This design was run with a modified .lib file in place of the original IHP SG13G2 PDK's. Gate delays, capacitances and power were changed (see the excerpt below), so these are not the results of the original IHP SG13G2. The PDK's .lef, .gds and wire RC files are unchanged.

File: src/rtl/mux_scan_ctrl_if.sv
// Purpose : handshake/bus bundle between a scan master and mux_scan_ctrl.
// Latency : n/a (wires only).
// Backpr. : none; start is a level sampled by the controller only while idle.
// Ports   : start/cont/stop/dwell (and dir when MUX_SCAN_REVERSE_EN is defined)
//           from master; sel/data/strobe/busy/done back from the controller.
interface mux_scan_ctrl_if #(
    parameter int DWELL_W = 8
);
    logic               start;
    logic               cont;
    logic               stop;
    logic [DWELL_W-1:0] dwell;
`ifdef MUX_SCAN_REVERSE_EN
    logic               dir;
`endif
    logic [1:0]         sel;
    logic [5:2]         data;
    logic               strobe;
    logic               busy;
    logic               done;

`ifdef MUX_SCAN_REVERSE_EN
    modport master (output start, cont, stop, dwell, dir,
                    input  sel, data, strobe, busy, done);
    modport slave  (input  start, cont, stop, dwell, dir,
                    output sel, data, strobe, busy, done);
`else
    modport master (output start, cont, stop, dwell,
                    input  sel, data, strobe, busy, done);
    modport slave  (input  start, cont, stop, dwell,
                    output sel, data, strobe, busy, done);
`endif
endinterface

File: src/rtl/mux_scan_ctrl.sv
// Purpose : sweeps a 4-way mux bank, holding each channel for dwell cycles,
//           optionally looping until stop; MUX_SCAN_REVERSE_EN adds a dir input.
// Latency : sel/strobe/busy update the edge after start; done one edge after last dwell.
// Backpr. : none; start is ignored while busy or in the done cycle.
// Ports   : clk, rst (sync, active-high), bus (mux_scan_ctrl_if.slave).
module mux_scan_ctrl #(
    parameter int DWELL_W = 8
) (
    input  logic            clk,
    input  logic            rst,
    mux_scan_ctrl_if.slave  bus
);
    typedef enum logic [1:0] {IDLE, SCAN, DONE} state_t;

    localparam logic [DWELL_W-1:0] ONE = {{(DWELL_W-1){1'b0}}, 1'b1};

    state_t             state_q, state_n;
    logic [1:0]         sel_q, sel_n;
    logic [5:2]         data_q, data_n;
    logic               strobe_q, strobe_n;
    logic               busy_q, busy_n;
    logic               done_q, done_n;
    logic [DWELL_W-1:0] cnt_q, cnt_n;
    logic [DWELL_W-1:0] eff_q, eff_n;
    logic               cont_q, cont_n;
    logic               stop_q, stop_n;
    logic               stop_any;

    // Channel order: rev_q selects 3->0 with step -1 (2'b11 wraps mod 4).
    logic [1:0]         first_ch, last_ch, adv, start_first;
`ifdef MUX_SCAN_REVERSE_EN
    logic               rev_q, rev_n;
    assign first_ch    = rev_q   ? 2'd3  : 2'd0;
    assign last_ch     = rev_q   ? 2'd0  : 2'd3;
    assign adv         = rev_q   ? 2'b11 : 2'b01;
    assign start_first = bus.dir ? 2'd3  : 2'd0;
`else
    assign first_ch    = 2'd0;
    assign last_ch     = 2'd3;
    assign adv         = 2'b01;
    assign start_first = 2'd0;
`endif

    always_comb begin
        state_n  = state_q;
        sel_n    = sel_q;
        data_n   = data_q;
        strobe_n = 1'b0;
        busy_n   = busy_q;
        done_n   = 1'b0;
        cnt_n    = cnt_q;
        eff_n    = eff_q;
        cont_n   = cont_q;
        stop_n   = stop_q;
        stop_any = stop_q | bus.stop;
`ifdef MUX_SCAN_REVERSE_EN
        rev_n    = rev_q;
`endif
        case (state_q)
            IDLE: begin
                if (bus.start) begin
                    state_n  = SCAN;
                    eff_n    = (bus.dwell == '0) ? ONE : bus.dwell;
                    cnt_n    = eff_n - ONE;
                    cont_n   = bus.cont;
`ifdef MUX_SCAN_REVERSE_EN
                    rev_n    = bus.dir;
`endif
                    sel_n    = start_first;
                    strobe_n = 1'b1;
                    busy_n   = 1'b1;
                end
            end
            SCAN: begin
                // A stop seen on the final dwell cycle still ends this pass.
                stop_n = stop_any;
                if (cnt_q != '0) begin
                    cnt_n = cnt_q - ONE;
                end else if (sel_q != last_ch) begin
                    sel_n    = sel_q + adv;
                    data_n   = data_q + 4'd1;
                    cnt_n    = eff_q - ONE;
                    strobe_n = 1'b1;
                end else if (cont_q && !stop_any) begin
                    sel_n    = first_ch;
                    data_n   = data_q + 4'd1;
                    cnt_n    = eff_q - ONE;
                    strobe_n = 1'b1;
                end else begin
                    state_n = DONE;
                    busy_n  = 1'b0;
                    done_n  = 1'b1;
                end
            end
            DONE: begin
                state_n = IDLE;
                stop_n  = 1'b0;
            end
            default: state_n = IDLE;
        endcase
    end

    always_ff @(posedge clk) begin
        if (rst) begin
            state_q  <= IDLE;
            sel_q    <= 2'd0;
            data_q   <= 4'd0;
            strobe_q <= 1'b0;
            busy_q   <= 1'b0;
            done_q   <= 1'b0;
            cnt_q    <= '0;
            eff_q    <= '0;
            cont_q   <= 1'b0;
            stop_q   <= 1'b0;
`ifdef MUX_SCAN_REVERSE_EN
            rev_q    <= 1'b0;
`endif
        end else begin
            state_q  <= state_n;
            sel_q    <= sel_n;
            data_q   <= data_n;
            strobe_q <= strobe_n;
            busy_q   <= busy_n;
            done_q   <= done_n;
            cnt_q    <= cnt_n;
            eff_q    <= eff_n;
            cont_q   <= cont_n;
            stop_q   <= stop_n;
`ifdef MUX_SCAN_REVERSE_EN
            rev_q    <= rev_n;
`endif
        end
    end

    assign bus.sel    = sel_q;
    assign bus.data   = data_q;
    assign bus.strobe = strobe_q;
    assign bus.busy   = busy_q;
    assign bus.done   = done_q;
endmodule

File: src/flat_wrapper.sv
// flat-port wrapper written by rule: the top's interface ports become plain ports
module mux_scan_ctrl_flat 
#(
    parameter int DWELL_W = 8
)
  (clk, rst, bus_start, bus_cont, bus_stop, bus_dwell, bus_sel, bus_data, bus_strobe, bus_busy, bus_done);
  mux_scan_ctrl_if #(.DWELL_W(DWELL_W)) bus_i ();
  input  logic clk;
  input  logic rst;
  input wire logic [$bits(bus_i.start)-1:0] bus_start;
  input wire logic [$bits(bus_i.cont)-1:0] bus_cont;
  input wire logic [$bits(bus_i.stop)-1:0] bus_stop;
  input wire logic [$bits(bus_i.dwell)-1:0] bus_dwell;
  output wire logic [$bits(bus_i.sel)-1:0] bus_sel;
  output wire logic [$bits(bus_i.data)-1:0] bus_data;
  output wire logic [$bits(bus_i.strobe)-1:0] bus_strobe;
  output wire logic [$bits(bus_i.busy)-1:0] bus_busy;
  output wire logic [$bits(bus_i.done)-1:0] bus_done;
  assign bus_i.start = bus_start;
  assign bus_i.cont = bus_cont;
  assign bus_i.stop = bus_stop;
  assign bus_i.dwell = bus_dwell;
  assign bus_sel = bus_i.sel;
  assign bus_data = bus_i.data;
  assign bus_strobe = bus_i.strobe;
  assign bus_busy = bus_i.busy;
  assign bus_done = bus_i.done;
  mux_scan_ctrl #(.DWELL_W(DWELL_W)) u_core (.clk(clk), .rst(rst), .bus(bus_i));
endmodule
File: config.mk
export PLATFORM = ihp-sg13g2
export DESIGN_NAME = mux_scan_ctrl_flat
export DESIGN_NICKNAME = d
export VERILOG_FILES = /design/src/rtl/mux_scan_ctrl_if.sv /design/src/rtl/mux_scan_ctrl.sv /design/src/flat_wrapper.sv
export SDC_FILE = /design/constraint.sdc
export NUM_CORES = 1
export LEC_CHECK = 0
export BUFFER_PORTS_ARGS = -buffer_cell sg13g2_buf_2
export CELL_PAD_IN_SITES_DETAIL_PLACEMENT = 1
export CELL_PAD_IN_SITES_GLOBAL_PLACEMENT = 1
export CORE_MARGIN = 22
export CORE_UTILIZATION = 45
export DETAILED_ROUTE_END_ITERATION = 8
export LIB_FILES = /design/modified/sg13g2_stdcell_typ_1p20V_25C.lib
export PLACE_DENSITY = 0.75
export REMOVE_ABC_BUFFERS = 1
export SLEW_MARGIN = 10
export SYNTH_ARGS = -nofsm -noshare
export SYNTH_HDL_FRONTEND = slang
export SYNTH_SLANG_ARGS = --single-unit
File: constraint.sdc
create_clock -name clk -period 3.7 [get_ports clk]
set_clock_uncertainty 0.1 [all_clocks]
set_input_delay 0.185 -clock clk [delete_from_list [all_inputs] [get_ports clk]]
set_output_delay 0.185 -clock clk [all_outputs]
set_load 0.01 [all_outputs]
File: ihp-sg13g2_excerpts/config.mk
# From ihp-sg13g2/config.mk (excerpt)
# A value set with ?= is a default, which the design's own settings replace.
export DONT_USE_CELLS += \
sg13g2_lgcp_1 \
sg13g2_sighold \
sg13g2_slgcp_1 \
sg13g2_dfrbp_2
export CORE_MARGIN ?= 17.5
export PLACE_DENSITY ?= 0.65
export MIN_ROUTING_LAYER    ?= Metal2
export MAX_ROUTING_LAYER    ?= Metal5
File: ihp-sg13g2_excerpts/tech.lef
# From ihp-sg13g2/lef/sg13g2_tech.lef (excerpt)
LAYER Metal2
  TYPE ROUTING ;
  DIRECTION VERTICAL ;
  PITCH 0.48 ;
  WIDTH 0.20 ;
END Metal2
LAYER Metal3
  TYPE ROUTING ;
  DIRECTION HORIZONTAL ;
  PITCH 0.42 ;
  WIDTH 0.20 ;
END Metal3
LAYER Metal4
  TYPE ROUTING ;
  DIRECTION VERTICAL ;
  PITCH 0.48 ;
  WIDTH 0.20 ;
END Metal4
LAYER Metal5
  TYPE ROUTING ;
  DIRECTION HORIZONTAL ;
  PITCH 0.42 ;
  WIDTH 0.20 ;
END Metal5
# From ihp-sg13g2/lef/sg13g2_stdcell.lef (excerpt)
SITE CoreSite
  CLASS CORE ;
  SIZE 0.48 BY 3.78 ;
END CoreSite
File: ihp-sg13g2_excerpts/setRC.tcl
# From ihp-sg13g2/setRC.tcl (excerpt)
# kohm/um and pF/um, for estimates until the routed wires are extracted.
set_layer_rc -layer Metal2 -resistance 2.53519E-03 -capacitance 1.69121E-04
set_layer_rc -layer Metal3 -resistance 1.54329E-03 -capacitance 1.82832E-04
set_layer_rc -layer Metal4 -resistance 6.31424E-04 -capacitance 1.66454E-04
set_layer_rc -layer Metal5 -resistance 6.84051E-04 -capacitance 8.57431E-05
set_wire_rc -signal -resistance 2.07259E-03 -capacitance 1.73072E-04
set_wire_rc -clock -resistance 2.48603E-03 -capacitance 1.44812E-04
File: ihp-sg13g2_excerpts/modified/cells.lib
/* Modified .lib (not the original IHP SG13G2 values) */
/* Excerpt of the modified library that the flow read. It holds, for a selection of cell families,
   the type with the most total area after synthesis of run 1. It also covers part of the worst
   setup path after layout of run 1. Delay tables are given for some arcs of that path, cut to the
   rows and columns near its slews and loads. Of an arc's conditions, only those that set its delay
   on the path are kept. Further tables are examples, with their first few index points only.
   Everything else is left out. */
/* /design/modified/sg13g2_stdcell_typ_1p20V_25C.lib (modified) */
library (sg13g2_stdcell_typ_1p20V_25C) {
  delay_model : table_lookup;
  capacitive_load_unit (1,pf);
  leakage_power_unit : "1pW";
  time_unit : "1ns";
  voltage_unit : "1V";
  nom_voltage : 1.2;
  power_lut_template (POWER_7x7ds1) {
    variable_1 : input_transition_time;
    variable_2 : total_output_net_capacitance;
  }
  lu_table_template (TIMING_DELAY_7x7ds1) {
    variable_1 : input_net_transition;
    variable_2 : total_output_net_capacitance;
  }
  power_lut_template (passive_POWER_7x1ds1) {
    variable_1 : input_transition_time;
  }
  cell (sg13g2_a21oi_1) {
    area : 9.072;
    cell_leakage_power : 160.268;
    pin (Y) {
      direction : "output";
      function : "!((A1*A2)+B1)";
      max_capacitance : 0.3;
      internal_power () {
        related_pin : "B1";
        rise_power (POWER_7x7ds1) {
          index_1 ("0.0186, 0.0966, 0.174");
          index_2 ("0.001, 0.0234");
          values ( \
            "0.00134492, 0.00161325", \
            "0.00130927, 0.00146401", \
            "0.00140162, 0.0014181" \
          );
        }
      }
    }
    pin (A1) {
      direction : "input";
      capacitance : 0.00241114;
    }
    pin (A2) {
      direction : "input";
      capacitance : 0.00243959;
    }
    pin (B1) {
      direction : "input";
      capacitance : 0.00230263;
    }
  }
  cell (sg13g2_a221oi_1) {
    area : 14.5152;
    pin (Y) {
      direction : "output";
      function : "!((A1*A2)+(B1*B2)+C1)";
      max_capacitance : 0.3;
      timing () {
        related_pin : "B1";
        timing_sense : negative_unate;
        timing_type : combinational;
        when : "(A1 * !A2 * B2 * !C1)";
        cell_rise (TIMING_DELAY_7x7ds1) {
          index_1 ("0.0186, 0.0966");
          index_2 ("0.0234, 0.039");
          values ( \
            "0.266609, 0.390408", \
            "0.293355, 0.417692" \
          );
        }
      }
    }
    pin (A1) {
      direction : "input";
      capacitance : 0.00237324;
    }
    pin (A2) {
      direction : "input";
      capacitance : 0.00240198;
    }
    pin (B1) {
      direction : "input";
      capacitance : 0.00233962;
    }
    pin (B2) {
      direction : "input";
      capacitance : 0.00241647;
    }
    pin (C1) {
      direction : "input";
      capacitance : 0.00228472;
    }
  }
  cell (sg13g2_and3_1) {
    area : 12.7008;
    cell_leakage_power : 356.389;
    pin (X) {
      direction : "output";
      function : "(A*B*C)";
      max_capacitance : 0.3;
      timing () {
        related_pin : "B";
        timing_sense : positive_unate;
        timing_type : combinational;
        cell_rise (TIMING_DELAY_7x7ds1) {
          index_1 ("0.174, 0.3294, 0.6408");
          index_2 ("0.001, 0.0234");
          values ( \
            "0.160184, 0.241929", \
            "0.195853, 0.280867", \
            "0.24661, 0.339033" \
          );
        }
      }
    }
    pin (A) {
      direction : "input";
      capacitance : 0.00200322;
    }
    pin (B) {
      direction : "input";
      capacitance : 0.00198638;
    }
    pin (C) {
      direction : "input";
      capacitance : 0.00199276;
    }
  }
  cell (sg13g2_buf_1) {
    area : 7.2576;
    pin (X) {
      direction : "output";
      function : "A";
      max_capacitance : 0.3;
      timing () {
        related_pin : "A";
        timing_sense : positive_unate;
        timing_type : combinational;
        cell_rise (TIMING_DELAY_7x7ds1) {
          index_1 ("0.0186, 0.0966");
          index_2 ("0.0234, 0.039");
          values ( \
            "0.131459, 0.181136", \
            "0.17012, 0.219877" \
          );
        }
      }
    }
    pin (A) {
      direction : "input";
      capacitance : 0.00203705;
    }
  }
  cell (sg13g2_buf_8) {
    area : 23.5872;
    cell_leakage_power : 1454.65;
    pin (X) {
      direction : "output";
      function : "A";
      max_capacitance : 2.4;
    }
    pin (A) {
      direction : "input";
      capacitance : 0.0077092;
    }
  }
  cell (sg13g2_dfrbpq_1) {
    area : 48.9888;
    cell_leakage_power : 1240.55;
    pin (Q) {
      direction : "output";
      function : "IQ";
      max_capacitance : 0.3;
      timing () {
        related_pin : "CLK";
        timing_sense : non_unate;
        timing_type : rising_edge;
        cell_rise (TIMING_DELAY_7x7ds1) {
          index_1 ("0.0186, 0.0966");
          index_2 ("0.001, 0.0234");
          values ( \
            "0.142244, 0.201616", \
            "0.176434, 0.236329" \
          );
        }
      }
    }
    pin (CLK) {
      direction : "input";
      capacitance : 0.00232653;
      internal_power () {
        rise_power (passive_POWER_7x1ds1) {
          index_1 ("0.0186, 0.0966, 0.174");
          values ( \
            "0.00618621, 0.00596988, 0.00598466" \
          );
        }
      }
    }
    pin (D) {
      direction : "input";
      capacitance : 0.00119248;
    }
    pin (RESET_B) {
      direction : "input";
      capacitance : 0.00427279;
    }
    ff (IQ,IQN) {
      clear : "RESET_B'";
      clocked_on : "CLK";
      next_state : "D";
    }
  }
  cell (sg13g2_inv_1) {
    area : 5.4432;
    cell_leakage_power : 80.0141;
    pin (Y) {
      direction : "output";
      function : "!(A)";
      max_capacitance : 0.3;
      timing () {
        related_pin : "A";
        timing_sense : negative_unate;
        timing_type : combinational;
        cell_rise (TIMING_DELAY_7x7ds1) {
          index_1 ("0.0186, 0.0966");
          index_2 ("0.001, 0.0234");
          values ( \
            "0.0273511, 0.112913", \
            "0.0529784, 0.169414" \
          );
        }
      }
    }
    pin (A) {
      direction : "input";
      capacitance : 0.00275275;
    }
  }
  cell (sg13g2_mux2_1) {
    area : 18.144;
    cell_leakage_power : 504.995;
    pin (X) {
      direction : "output";
      function : "(!S*A0)+(S*A1)";
      max_capacitance : 0.3;
      timing () {
        related_pin : "A0";
        timing_sense : positive_unate;
        timing_type : combinational;
        cell_rise (TIMING_DELAY_7x7ds1) {
          index_1 ("0.0186, 0.0966");
          index_2 ("0.001, 0.0234, 0.039");
          values ( \
            "0.0645429, 0.122237, 0.158501", \
            "0.0935559, 0.151521, 0.187865" \
          );
        }
      }
    }
    pin (A0) {
      direction : "input";
      capacitance : 0.00225225;
    }
    pin (A1) {
      direction : "input";
      capacitance : 0.00233653;
    }
    pin (S) {
      direction : "input";
      capacitance : 0.00409075;
    }
  }
  cell (sg13g2_nand2_1) {
    area : 7.2576;
    cell_leakage_power : 193.365;
    pin (Y) {
      direction : "output";
      function : "!(A*B)";
      max_capacitance : 0.3;
      internal_power () {
        related_pin : "B";
        rise_power (POWER_7x7ds1) {
          index_1 ("0.0186, 0.0966");
          index_2 ("0.001, 0.0234, 0.039");
          values ( \
            "0.00115089, 0.00123794, 0.00122338", \
            "0.00106088, 0.00115762, 0.00116069" \
          );
        }
      }
    }
    pin (A) {
      direction : "input";
      capacitance : 0.00300137;
    }
    pin (B) {
      direction : "input";
      capacitance : 0.00309724;
    }
  }
  cell (sg13g2_nand4_1) {
    area : 10.8864;
    pin (Y) {
      direction : "output";
      function : "!(A*B*C*D)";
      max_capacitance : 0.3;
      timing () {
        related_pin : "B";
        timing_sense : negative_unate;
        timing_type : combinational;
        cell_rise (TIMING_DELAY_7x7ds1) {
          index_1 ("0.0966, 0.174");
          index_2 ("0.001, 0.0234");
          values ( \
            "0.0628814, 0.145081", \
            "0.0796143, 0.18215" \
          );
        }
      }
    }
    pin (A) {
      direction : "input";
      capacitance : 0.00298587;
    }
    pin (B) {
      direction : "input";
      capacitance : 0.00313075;
    }
    pin (C) {
      direction : "input";
      capacitance : 0.00315023;
    }
    pin (D) {
      direction : "input";
      capacitance : 0.00311931;
    }
  }
  cell (sg13g2_nor2_1) {
    area : 7.2576;
    cell_leakage_power : 107.801;
    pin (Y) {
      direction : "output";
      function : "!(A+B)";
      max_capacitance : 0.3;
    }
    pin (A) {
      direction : "input";
      capacitance : 0.00261498;
    }
    pin (B) {
      direction : "input";
      capacitance : 0.00251039;
    }
  }
  cell (sg13g2_nor4_1) {
    area : 10.8864;
    pin (Y) {
      direction : "output";
      function : "!(A+B+C+D)";
      max_capacitance : 0.3;
      timing () {
        related_pin : "B";
        timing_sense : negative_unate;
        timing_type : combinational;
        cell_fall (TIMING_DELAY_7x7ds1) {
          index_1 ("0.0966, 0.174");
          index_2 ("0.001, 0.0234, 0.039");
          values ( \
            "0.0534333, 0.111155, 0.142731", \
            "0.0700384, 0.142565, 0.178895" \
          );
        }
      }
    }
    pin (A) {
      direction : "input";
      capacitance : 0.0025686;
    }
    pin (B) {
      direction : "input";
      capacitance : 0.00258258;
    }
    pin (C) {
      direction : "input";
      capacitance : 0.0025562;
    }
    pin (D) {
      direction : "input";
      capacitance : 0.00243603;
    }
  }
  cell (sg13g2_o21ai_1) {
    area : 9.072;
    cell_leakage_power : 292.538;
    pin (Y) {
      direction : "output";
      function : "!((A1+A2)*B1)";
      max_capacitance : 0.3;
      timing () {
        related_pin : "A1";
        timing_sense : negative_unate;
        timing_type : combinational;
        cell_rise (TIMING_DELAY_7x7ds1) {
          index_1 ("0.0186, 0.0966, 0.174");
          index_2 ("0.001, 0.0234");
          values ( \
            "0.0487943, 0.163248", \
            "0.0696043, 0.186903", \
            "0.0831353, 0.207148" \
          );
        }
      }
    }
    pin (A1) {
      direction : "input";
      capacitance : 0.00357384;
    }
    pin (A2) {
      direction : "input";
      capacitance : 0.00354104;
    }
    pin (B1) {
      direction : "input";
      capacitance : 0.00340221;
    }
  }
  cell (sg13g2_or4_1) {
    area : 14.5152;
    cell_leakage_power : 284.21;
    pin (X) {
      direction : "output";
      function : "(A+B+C+D)";
      max_capacitance : 0.3;
      timing () {
        related_pin : "A";
        timing_sense : positive_unate;
        timing_type : combinational;
        cell_rise (TIMING_DELAY_7x7ds1) {
          index_1 ("0.0186, 0.0966");
          index_2 ("0.001, 0.0234");
          values ( \
            "0.0574175, 0.116612", \
            "0.0940355, 0.1531" \
          );
        }
      }
    }
    pin (A) {
      direction : "input";
      capacitance : 0.0020444;
    }
    pin (B) {
      direction : "input";
      capacitance : 0.00197275;
    }
    pin (C) {
      direction : "input";
      capacitance : 0.00194687;
    }
    pin (D) {
      direction : "input";
      capacitance : 0.00188201;
    }
  }
  cell (sg13g2_tiehi) {
    area : 7.2576;
    cell_leakage_power : 96.9704;
    pin (L_HI) {
      direction : "output";
      function : "1";
    }
  }
  cell (sg13g2_xor2_1) {
    area : 14.5152;
    cell_leakage_power : 236.566;
    pin (X) {
      direction : "output";
      function : "(A^B)";
      max_capacitance : 0.3;
      timing () {
        related_pin : "A";
        timing_sense : non_unate;
        timing_type : combinational;
        cell_rise (TIMING_DELAY_7x7ds1) {
          index_1 ("0.0186, 0.0966, 0.174");
          index_2 ("0.001, 0.0234, 0.039");
          values ( \
            "0.0481555, 0.156347, 0.230447", \
            "0.0716185, 0.183489, 0.25783", \
            "0.085977, 0.206337, 0.2813" \
          );
        }
      }
    }
    pin (A) {
      direction : "input";
      capacitance : 0.00517074;
    }
    pin (B) {
      direction : "input";
      capacitance : 0.00462205;
    }
  }
}
# results with the modified .lib
### Word level (Yosys, flattened, before mapping)

Index checks and enable logic that the tools add are counted.

| storage, ports and cells | value |
|---|---|
| logic and storage cells | 72 |
| input port bits | 13 |
| output and inout bits | 9 |
| flip-flop bits (word level) | 29 |

| cells by class | value |
|---|---|
| bitwise operators | 3 |
| add/subtract/negate cells | 5 |
| reductions and logical operators | 15 |
| multiplexer cells | 30 |
| equal/unequal tests | 9 |

Operator list:

| operator | number |
|---|---|
| two-way mux 8 bit | 5 |
| subtractor 8 x 1 -> 8 bit (second input constant) | 3 |
| two-way mux 2 bit | 8 |
| one-hot mux 8 bit (2 select lines) | 1 |
| != test 2 bit (second input constant) | 5 |
| two-way mux 1 bit | 9 |
| zero test 8 bit | 1 |
| two-way mux 4 bit | 2 |
| one-hot mux 2 bit (2 select lines) | 2 |
| AND reduction 4 bit | 2 |
| nonzero test 8 bit | 1 |
| one-hot mux 1 bit (2 select lines) | 3 |
| AND reduction 3 bit | 2 |
| nonzero test 2 bit | 3 |
| AND reduction 5 bit | 1 |
| adder 4 x 1 -> 4 bit (second input constant) | 1 |
| != test 4 x 1 -> 1 bit (second input constant) | 1 |
| OR reduction 4 bit | 1 |
| != test 3 x 1 -> 1 bit (second input constant) | 1 |
| adder 2 x 1 -> 2 bit (second input constant) | 1 |
| == test 2 x 1 -> 1 bit (second input constant) | 1 |
| == test 2 bit (second input constant) | 1 |
| zero test 2 bit | 1 |
| inverter 1 bit | 2 |
| 4 further kinds | 4 |

### Longest topological paths before layout

Gate-level depths: netlist of run 1.

| logic depth | value |
|---|---|
| depth after elaboration | 7 |
| depth in mapped cells | 9 |
| gate-level depth less buffers | 6 |

### Worst setup path after synthesis of run 1

No wires, ideal clock.

| timing path | value |
|---|---|
| path kind | register to register |
| start | register u_core.state_q[0] |
| end | register u_core.cnt_q[5] |
| period minus slack after synthesis | 1.251 ns |
| cell stages (with the launch flop) | 9 |
| buffers on the path | 2 |
| data arrival time | 1.029 ns |
| path slack | 2.449 ns |
| data required time | 3.478 ns |
| library setup time | 0.122 ns |
| cells stage by stage | dfrbpq_1 > buf_8 > nand2b_2 > buf_8 > and2_1 > a221oi_1 > and4_1 > a21oi_2 > a221oi_1 |

| on the way | value |
|---|---|
| cells in the longest elaborated chain, start to end | 3 |
| elaborated cells on any way between the ends | 7 |
| classes of those cells | eq/ne (3); mux (1); reduce/logical (3) |

Ends and longest elaborated chain:

| what | line | text |
|---|---|---|
| start, declared | mux_scan_ctrl.sv:17 | `state_t state_q, state_n;` |
| start signal, assigned | mux_scan_ctrl.sv:119 | `state_q <= state_n;` |
| == test 2 x 1 -> 1 bit / zero test 2 bit (equally long branches) | mux_scan_ctrl.sv:59 | `case (state_q)` |
| != test 4 x 1 -> 1 bit (no source line) (tied with other cells) | n/a |  |
| AND reduction 3 bit (no source line) | n/a |  |
| end signal, assigned | mux_scan_ctrl.sv:125 | `cnt_q <= cnt_n;` |
| end, declared | mux_scan_ctrl.sv:23 | `logic [DWELL_W-1:0] cnt_q, cnt_n;` |

Parallel ways exist; a longest one is shown, timed or not.
A chain may end at the register's enable or synchronous reset.

### Final worst setup path of run 1

| timing path | value |
|---|---|
| start | register u_core.state_q[1] |
| end | register u_core.cnt_q[7] |

Same word-level chain as after synthesis.

### Use of the excerpt's cells after synthesis of run 1

Instances and area:

| cell | number | area (um^2) |
|---|---|---|
| dfrbpq_1 | 29 | 1420.7 |
| a21oi_1 | 18 | 163.3 |
| nand2_1 | 21 | 152.4 |
| a221oi_1 | 8 | 116.1 |
| nor2_1 | 16 | 116.1 |
| o21ai_1 | 11 | 99.8 |
| nand4_1 | 6 | 65.3 |
| xor2_1 | 4 | 58.1 |
| nor4_1 | 5 | 54.4 |
| and3_1 | 4 | 50.8 |
| buf_8 | 2 | 47.2 |
| inv_1 | 8 | 43.5 |
| buf_1 | 5 | 36.3 |
| mux2_1 | 2 | 36.3 |
| or4_1 | 2 | 29.0 |
| tiehi | 1 | 7.3 |
| other types (16) | 44 | 479.0 |
| all cells | 186 | 2975.6 |

### Cell delays on the worst setup path of the routed design of run 1

Loads are pin plus wire capacitance. Wire resistance can move a delay away from a plain table lookup.

| launch | value |
|---|---|
| path kind | register to register |
| clock arrival at the launching flip-flop | 0.2471 ns |

Arcs:

| cell | pins | transitions | wire delay to the input (ns) | input slew (ns) | load capacitance (pF) | cell delay (ns) | arrival at the output (ns) |
|---|---|---|---|---|---|---|---|
| dfrbpq_1 | CLK to Q | rise to rise | 0.0000 | 0.0418 | 0.0203 | 0.2037 | 0.4508 |
| nand2b_2 | A_N to Y | rise to rise | 0.0000 | 0.0817 | 0.0244 | 0.1415 | 0.5924 |
| buf_1 | A to X | rise to rise | 0.0004 | 0.0687 | 0.0292 | 0.1748 | 0.7675 |
| nor4_1 | B to Y | rise to fall | 0.0001 | 0.1425 | 0.0126 | 0.0977 | 0.8653 |
| a221oi_1 | B1 to Y | fall to rise | 0.0001 | 0.0650 | 0.0264 | 0.3065 | 1.1718 |
| and3_1 | B to X | rise to rise | 0.0005 | 0.3440 | 0.0185 | 0.2649 | 1.4372 |
| nand4_1 | A to Y | rise to fall | 0.0002 | 0.1004 | 0.0070 | 0.1407 | 1.5781 |
| nand4_1 | B to Y | fall to rise | 0.0001 | 0.1241 | 0.0048 | 0.0841 | 1.6622 |

| at the end point | value |
|---|---|
| data arrival time | 1.6623 ns |
| data required time | 3.7341 ns |
| path slack | 2.0718 ns |

# results with the modified .lib
==> results of run 1 <==
-- state kept, by name, summed over array words and instances (netlist names) --
register / flops
u_core.bus.done: 1
u_core.bus.strobe: 1
u_core.bus.data: 4
u_core.bus.sel: 2
u_core.cnt_q: 8
u_core.cont_q: 1
u_core.bus.busy: 1
u_core.stop_q: 1
u_core.eff_q: 8
u_core.state_q: 2
-- power by group --
| part | total [W] | internal (W) | switching (W) |
|---|---|---|---|
| combinational | 0.0000689 | 0.0000224 | 0.0000465 |
| clock | 0.000130 | 0.0000592 | 0.0000702 |
| sequential | 0.000261 | 0.000250 | 0.0000102 |
-- how the worst max path moves through the flow --
stage                         endpoint  depth (start not counted)              start
finish                 u_core.cnt_q[7]                          7  u_core.state_q[1]
global route           u_core.cnt_q[7]                          7  u_core.state_q[1]
CTS                    u_core.cnt_q[7]                          7  u_core.state_q[1]
detailed placement     u_core.cnt_q[5]                          7  u_core.state_q[1]
global placement       u_core.cnt_q[7]                          7  u_core.state_q[1]
floorplan           u_core.bus.data[5]                          6  u_core.state_q[1]
-- placed cells by master (no fill, tap or decap), drive strengths merged, types with 5 or more instances in the layout --
| cell | count |
|---|---|
| dfrbpq | 29 |
| o21ai | 11 |
| inv | 8 |
| nand4 | 6 |
| buf | 41 |
| nor4 | 6 |
| a21oi | 19 |
| nor2 | 16 |
| a21o | 6 |
| nand3 | 9 |
| nor2b | 5 |
| nand2 | 21 |
| tiehi | 29 |
| a221oi | 8 |
-- worst reg2reg max path, delay by kind of cell, from the launching register on --
kind                   cells  stage delay (ps)
and+or+nand+nor            5              730
AOI/OAI and AO/OA          1              310
DFF                        1              200
buffers and inverters      1              180
-- stage by stage --
step | setup slack (ps) | total power, W | cell area, um2 | utilization, %
2_1_floorplan | 2440 | 0.000303 | 3080 | -
3_3_place_gp | 2210 | 0.000328 | 3330 | 51.6
3_5_place_dp | 2140 | 0.000331 | 3330 | 51.6
4_1_cts | 2090 | 0.000463 | 3500 | 54.4
5_1_grt | 1950 | 0.000488 | 3500 | 54.4
6_report | 2070 | 0.000459 | 3500 | 54.4
-- cell families after synthesis --
family                    share of synthesized area, %
xor gates and xnor gates                          2.93
muxes                                             1.22
buffers and inverters                             4.88
other                                            0.244
DFF                                               47.7
AOI/OAI and AO/OA                                 16.2
and+or+nand+nor                                   26.8
-- layer usage --
metal / up-vias / global-route usage (%)
Metal4: 3 / 0
Metal2: 671 / 13.6
Metal3: 15 / 9.47
Metal5: - / 0
Metal1: 781 / -
-- layout make-up --
type	count	area (um2)
Fill cell	462	2940
Sequential cell	29	1420
Multi-Input combinational cell	139	1400
Timing Repair Buffer	30	265
Tie cell	29	210
Clock buffer	12	158
Inverter	8	43.5
==> impl_metrics.toml, run 1 <==
[timing]
final.period_utilization_pct = 44.0
drv_fanout = 0
hold_violations = 0
whs_ps = 5.95
rsz0062_at_grt = "no"
maxSlewViolCount = 0
max_freq_mhz = 614
max-slew-margin-rel_pct = 86.3
period_needed_ps = 1630
setup_viol = 0
worst_slew_pin_slew_ps = 344
setup_tns_ps = 0

[floorplan]
start_util_pct = 46.2
die_h_um = 125
taps = 0
dieArea_mm2 = 0.0157
die_width_um = 125
core_area_mm2 = 0.00644
ios = 22
rows = 21

[yosys]
synth_flop_cell = "dfrbpq_1"
yosysTopAreaCell = "dfrbpq_1"
ys_types = 32
avgSynthCellArea_um2 = 16.0
ys_seq_area_share_pct = 47.7
synth_cells = 186
synthTopCellsByCount = "dfrbpq_1, nand2_1, a21oi_1, nor2_1, o21ai_1"
ys.warnings.count = 1
ys_ff_latch = 29
netlist_area_mm2 = 0.00298
synth_area_leaders = "dfrbpq_1, a21oi_1, nand2_1, a221oi_1, nor2_1"
yosysMostFrequentCell = "dfrbpq_1"
yosysTopAreaCellShare_pct = 47.7

[layout]
drive_gt1_share_pct = 15.0
fin_nets = 259
n_antenna_cell = 0
syn_to_final_growth_pct = 17.6
fin_cells = 247

[clock_network]
clkTransAtPathRegs_ps = 40
h-tree-depth = 3
cts.sinks = 29
ctsResizeCount = 0
clock_latency_ps = 250
cts_buffer_depth = 2
cts_made_buffers = 9
ctsRootBufferMaster = "buf_4"
cts_setup_buffers = 0
ctsHoldBuffers = 1
cts_tree = "done"

[setup_path]
critPathMaxStageDelay_ps = 310
cp-end-kind = "register"
reg2reg_slack_ps = 2070
crit_type = "register to register"
crit_buf_inv = 1
regToRegEndpoint = "u_core.cnt_q[7]"
cp_top_family = "simple AND/OR/NAND/NOR gates"
r2r_cells = 7
cp_max_fo = 8
critPathSlowestCell = "a221oi_1"
cp_cell_sequence = "nand2b_2 -> buf_1 -> nor4_1 -> a221oi_1 -> and3_1 -> nand4_1 -> nand4_1"
required_ps = 3730
startpoint_type = "register"
cp_common_cell = "nand4_1"
r2r_start = "u_core.state_q[1]"
crit_arrival_ps = 1660

[job]
cap_violations = 0

[pwr]
power.leakage_nw = 304
pwr_density_cell_mw_per_mm2 = 131
vdd_drop_max_mv = 0.725

[place]
io_buffers = 21
place_inst = 234
gp_congestion = 0.507
hpwl_um = 4890

[detailed_routing]
route.detailed.drc = 0
ant_nets = 0
wl_metal4_um = 46
wl_metal2_um = 3140
first_iter_violations = 92
avgViaCountPerCell = 5.95
highest_layer = "Metal5"
dr_total_vias = 1470
wl_um = 6090
dr_wl_metal3_um = 2890
wl_per_cell_um = 24.7
first_pass_iters = 4

[global_route]
antenna_found_initial = 0
grt_pass1_wl_um = 9860
grt_overflow = 0
grtUsageTotal_pct = 5.64
grt_max_degree = 9
grt_pass1_vias = 1599

[status]
status = "finished clean"

[min_path]
hold_start = "rst"
hold-path-endpoint = "u_core.eff_q[6]"
hold_path_depth = 2
hold_class = "input port to register"
(Power assumes the default switching activity.)
==> run 2, diff against run 1 <==
==> constraint.sdc (replaced) <==
create_clock -name clk -period 1.6 [get_ports clk]
set_clock_uncertainty 0.1 [all_clocks]
set_input_delay 0.08 -clock clk [delete_from_list [all_inputs] [get_ports clk]]
set_output_delay 0.08 -clock clk [all_outputs]
set_load 0.01 [all_outputs]
# results with the modified .lib
==> run 2 against run 1 <==
Global-route usage is 0.55 points higher. Hold slack better by 46 ps. Cell count is 5.7% higher. Sequential cell count unchanged. Routed wire length rose by 5.9%. Clock power is 130% higher. Non-clock buffer count increased by 14. Die area unchanged. Sequential share of layout area decreased by 2.2 points. Highest routed layer unchanged.
==> impl_metrics.toml, run 2 (synthesis results as in run 1) <==
[status]
status = "finished clean"

[global_route]
grt_max_degree = 9
antenna_found_initial = 0
grt_pass1_wl_um = 10600
grt_pass1_vias = 1705
grt_overflow = 0
grtUsageTotal_pct = 6.19

[floorplan]
start_util_pct = 46.2
dieArea_mm2 = 0.0157
die_width_um = 125
ios = 22
rows = 21
core_area_mm2 = 0.00644
taps = 0
die_h_um = 125

[detailed_routing]
wl_per_cell_um = 24.7
wl_um = 6450
dr_wl_metal3_um = 2920
wl_metal2_um = 3420
wl_metal4_um = 73
avgViaCountPerCell = 5.88
route.detailed.drc = 0
highest_layer = "Metal5"
dr_total_vias = 1535
first_pass_iters = 4
ant_nets = 0
first_iter_violations = 60

[timing]
period_needed_ps = 1480
drv_fanout = 0
hold_violations = 0
max-slew-margin-rel_pct = 88.4
worst_slew_pin_slew_ps = 291
layout_setup_ws_ps = 124
whs_ps = 51.6
maxSlewViolCount = 0
setup_viol = 0
setup_tns_ps = 0
max_freq_mhz = 677
final.period_utilization_pct = 92.3

[clock_network]
clock_latency_ps = 250
cts.sinks = 29
cts_tree = "done"
clkTransAtPathRegs_ps = 40
cts_made_buffers = 9
cts_buffer_depth = 2
ctsRootBufferMaster = "buf_4"
h-tree-depth = 3

[pwr]
power.leakage_nw = 290
pwr_density_cell_mw_per_mm2 = 292
vdd_drop_max_mv = 1.78

[place]
pre_cts_slack_ps = 97.2
hpwl_um = 4890
io_buffers = 21
gp_congestion = 0.506

[setup_path]
cp-end-kind = "register"
required_ps = 1640
cp_max_fo = 8
startpoint_type = "register"
crit_type = "register to register"
crit_arrival_ps = 1520

[layout]
n_antenna_cell = 0
drive_gt1_share_pct = 14.9
syn_to_final_growth_pct = 24.5
final-seq-area_mm2 = 0.00142
multi_input_area_mm2 = 0.00140
final_cell_mix = "dfrbpq_1, tiehi, buf_2, nand2_1, a21oi_1"
fin_nets = 273
fillers = 443

[min_path]
hold_class = "input port to register"

[job]
cap_violations = 0
-- run 2: cell count changes in the layout (fill, tap and decap cells not counted), sizes merged --
cell / delta
dlygate4sd3: +11
buf: +3
-- run 2: area by class of cell --
type                            instances  share of cell area, %
Clock buffer                           12                   4.26
Inverter                                8                   1.18
Multi-Input combinational cell        139                   37.9
Sequential cell                        29                   38.3
Tie cell                               29                   5.68
Timing Repair Buffer                   44                   12.7
-- run 2: worst paths after layout --
check | from | to | slack (ps) | cells past startpoint
setup / recovery | u_core.state_q[1] | u_core.cnt_q[6] | 120 | 7
hold / removal | bus_start | u_core.bus.busy | 50 | 4
setup reg to reg | u_core.state_q[1] | u_core.cnt_q[6] | 120 | 7
hold reg to reg | u_core.eff_q[3] | u_core.eff_q[3] | 170 | 2
-- run 2: layer usage --
layer / GRT usage [%] / vias to the layer above
Metal5: 0 / -
Metal1: - / 809
Metal4: 0 / 2
Metal2: 15.1 / 705
Metal3: 10.2 / 19
-- run 2: critical path: stages (launching register included) --
cell	delay, ps
dfrbpq_1	200
nand2b_2	200
buf_2	150
a221oi_1	230
nand3_1	210
buf_1	130
o21ai_1	70
nand3_1	70
-- run 2: power breakdown --
part	switching (W)	total, W	internal [W]
clock network	0.000166	0.000303	0.000137
logic	0.000113	0.000175	0.0000613
registers	0.0000238	0.000603	0.000579
-- run 2: timing repair --
item	in CTS	in global routing
resized for setup	0	0
hold endpoints to repair	12	0
setup endpoints to repair	0	5
setup buffers	0	2
hold buffers	12	0
-- run 2: through the flow --
stage | util, % | power [W] | instance area, um2 | cells
after floorplan | - | 0.000701 | 3080 | 205
after CTS | 57.3 | 0.00108 | 3690 | 259
final | 57.5 | 0.00108 | 3710 | 261
after global routing | 57.5 | 0.00115 | 3710 | 261
after detailed placement | 51.8 | 0.000766 | 3340 | 235
after global placement | 51.8 | 0.000761 | 3340 | 235
==> run 3, diff against run 2 <==
--- a/config.mk
+++ b/config.mk
@@ -8,11 +8,10 @@
 export BUFFER_PORTS_ARGS = -buffer_cell sg13g2_buf_2
 export CELL_PAD_IN_SITES_DETAIL_PLACEMENT = 1
 export CELL_PAD_IN_SITES_GLOBAL_PLACEMENT = 1
-export CORE_MARGIN = 22
-export CORE_UTILIZATION = 45
+export CORE_UTILIZATION = 41
 export DETAILED_ROUTE_END_ITERATION = 8
 export LIB_FILES = /design/modified/sg13g2_stdcell_typ_1p20V_25C.lib
-export PLACE_DENSITY = 0.75
+export PLACE_DENSITY = 0.72
 export REMOVE_ABC_BUFFERS = 1
 export SLEW_MARGIN = 10
 export SYNTH_ARGS = -nofsm -noshare
==> constraint.sdc (replaced) <==
create_clock -name clk -period 1.3 [get_ports clk]
set_clock_uncertainty 0.1 [all_clocks]
set_input_delay 0.065 -clock clk [delete_from_list [all_inputs] [get_ports clk]]
set_output_delay 0.065 -clock clk [all_outputs]
set_load 0.01 [all_outputs]
# results with the modified .lib
==> run 3 against run 2 <==
The flow now finishes with violations (setup timing). Core utilization rose by 0.21 points. Count of clock-buffer cells in the layout unchanged. Power rose by 28%. Via count rose by 10%. First-iteration DRC count rose to 2.9 times the previous value. Fmax increased by 0.75%. Routed wire length is 11% higher. Design area rose by 9.5%. Register-to-register slack worse by 290 ps. Worst setup slack worse by 290 ps. Global-route usage grew 1.1 points.
==> impl_metrics.toml, run 3 (synthesis results as in run 1) <==
[status]
status = "complete, but fails checks"
failed_checks = "setup timing"

[floorplan]
ios = 22
start_util_pct = 42.4
dieArea_mm2 = 0.0144
taps = 0
die_h_um = 120
core_area_mm2 = 0.00703
rows = 22
die_width_um = 120

[layout]
final_cell_mix = "buf_1, buf_2, tiehi, dfrbpq_1, nand2_1"
syn_to_final_growth_pct = 36.3
n_antenna_cell = 0
fillers = 489
fin_nets = 305
layout_commonest_cell = "buf_1"
final-seq-area_mm2 = 0.00142
postLayoutCellArea_mm2 = 0.00406
multi_input_area_mm2 = 0.00147
fin_cells = 293
drive_gt1_share_pct = 22.2

[global_route]
grt_overflow = 0
grt_busiest_layer = "Metal2"
grtUsageTotal_pct = 7.34
grt_max_degree = 9
grt_pass1_wl_um = 11200
use_metal3_pct = 11.1
grt_pass1_vias = 1745
grt_util_metal2_pct = 19.2
antenna_found_initial = 0
metal4_usage_pct = 0

[job]
cap_violations = 0

[timing]
layout_setup_ws_ps = -165
period_needed_ps = 1470
max-slew-margin-rel_pct = 87.3
drv_fanout = 0
rsz0062_at_grt = "yes"
max_freq_mhz = 682
worst_slew_pin_slew_ps = 318
setup_tns_ps = -715
maxSlewViolCount = 0
hold_violations = 0
final.period_utilization_pct = 113
setup_viol = 8

[place]
place_inst = 254
hpwl_um = 5160
io_buffers = 21
gp_congestion = 0.482
place_area_mm2 = 0.00349
pre_cts_slack_ps = -102

[detailed_routing]
wl_per_cell_um = 24.4
first_pass_iters = 4
first_iter_violations = 175
route.detailed.drc = 0
dr_total_vias = 1693
avgViaCountPerCell = 5.78
wl_um = 7140
ant_nets = 0

[min_path]
hold_path_depth = 4
hold_start = "bus_stop"
hold-path-endpoint = "u_core.stop_q"
hold_class = "input port to register"

[pwr]
seqPwrFrac_pct = 52.9
swShare_pct = 29.3
p_comb_share_pct = 19.7
vdd_drop_max_mv = 3.07
pwr_density_cell_mw_per_mm2 = 342
p_switching_w = 0.000406
power.leakage_nw = 316
p_int_w = 0.000982
clkPwrFrac_pct = 27.4

[clock_network]
clkTransAtPathRegs_ps = 40
cts_made_buffers = 9
clock_latency_ps = 260
cts_tree = "done"
cts_buffer_depth = 2
h-tree-depth = 3
ctsRootBufferMaster = "buf_4"
cts.sinks = 29

[setup_path]
r2r_start = "u_core.state_q[1]"
cp-end-kind = "register"
reg2reg_slack_ps = -170
crit_type = "register to register"
required_ps = 1310
cp_max_fo = 6
startpoint_type = "register"
crit_arrival_ps = 1480
regToRegEndpoint = "u_core.cnt_q[5]"
r2r_cells = 6
[run 3: metrics by stage]
step	hold WS, ps	power, W	util [%]
final	10.2	0.00139	57.7
after global routing	1.02	0.00149	57.7
after CTS	4.14	0.00138	56.4
after detailed placement	161	0.000958	49.7
after global placement	136	0.000948	49.7
after floorplan	11.9	0.000863	-
[run 3: cell type report]
cell class	count	share of cell area [%]
multi-input cells	139	36.3
tie cells	29	5.19
flip-flops and latches	29	35.1
clock buffers	12	3.89
inverters	8	1.12
repair buffers	76	18.4
[run 3: routing by layer]
metal | vias to the layer above | part of all wire, % | routed length [um]
Metal5 | - | 0 | 0
Metal4 | 0 | 3.5 | 252
Metal3 | 39 | 43 | 3060
Metal2 | 779 | 54 | 3830
Metal1 | 875 | - | -
[run 3: worst max-delay path: stages (launching register included)]
cell	delay, ps
dfrbpq_1	160
nand2b_2	160
buf_8	120
a221oi_1	280
and3_2	280
a21oi_2	70
a221oi_1	150
[run 3: repair_timing]
action | CTS | global route
gates resized for setup | 11 | 14
setup buffers | 12 | 7
setup endpoints to repair | 8 | 26
pin swaps | 11 | 9
hold endpoints to repair | 9 | 0
hold buffers | 10 | 0
[run 3: power by group through the flow]
stage               clock [W]  sequential (W)  combinational (W)
global placement            0        0.000740           0.000209
global route         0.000444        0.000739           0.000308
floorplan                   0        0.000740           0.000122
CTS                  0.000396        0.000734           0.000249
finish               0.000380        0.000735           0.000273
detailed placement          0        0.000741           0.000218
[run 3: worst max-delay path by stage]
stage                      startpoint                  to  depth (start not counted)
CTS                 u_core.state_q[1]     u_core.cnt_q[5]                          6
global route        u_core.state_q[1]     u_core.cnt_q[1]                          8
floorplan           u_core.state_q[1]  u_core.bus.data[5]                          6
global placement      u_core.cnt_q[3]     u_core.cnt_q[7]                          6
finish              u_core.state_q[1]     u_core.cnt_q[5]                          6
detailed placement  u_core.state_q[1]     u_core.cnt_q[5]                          6
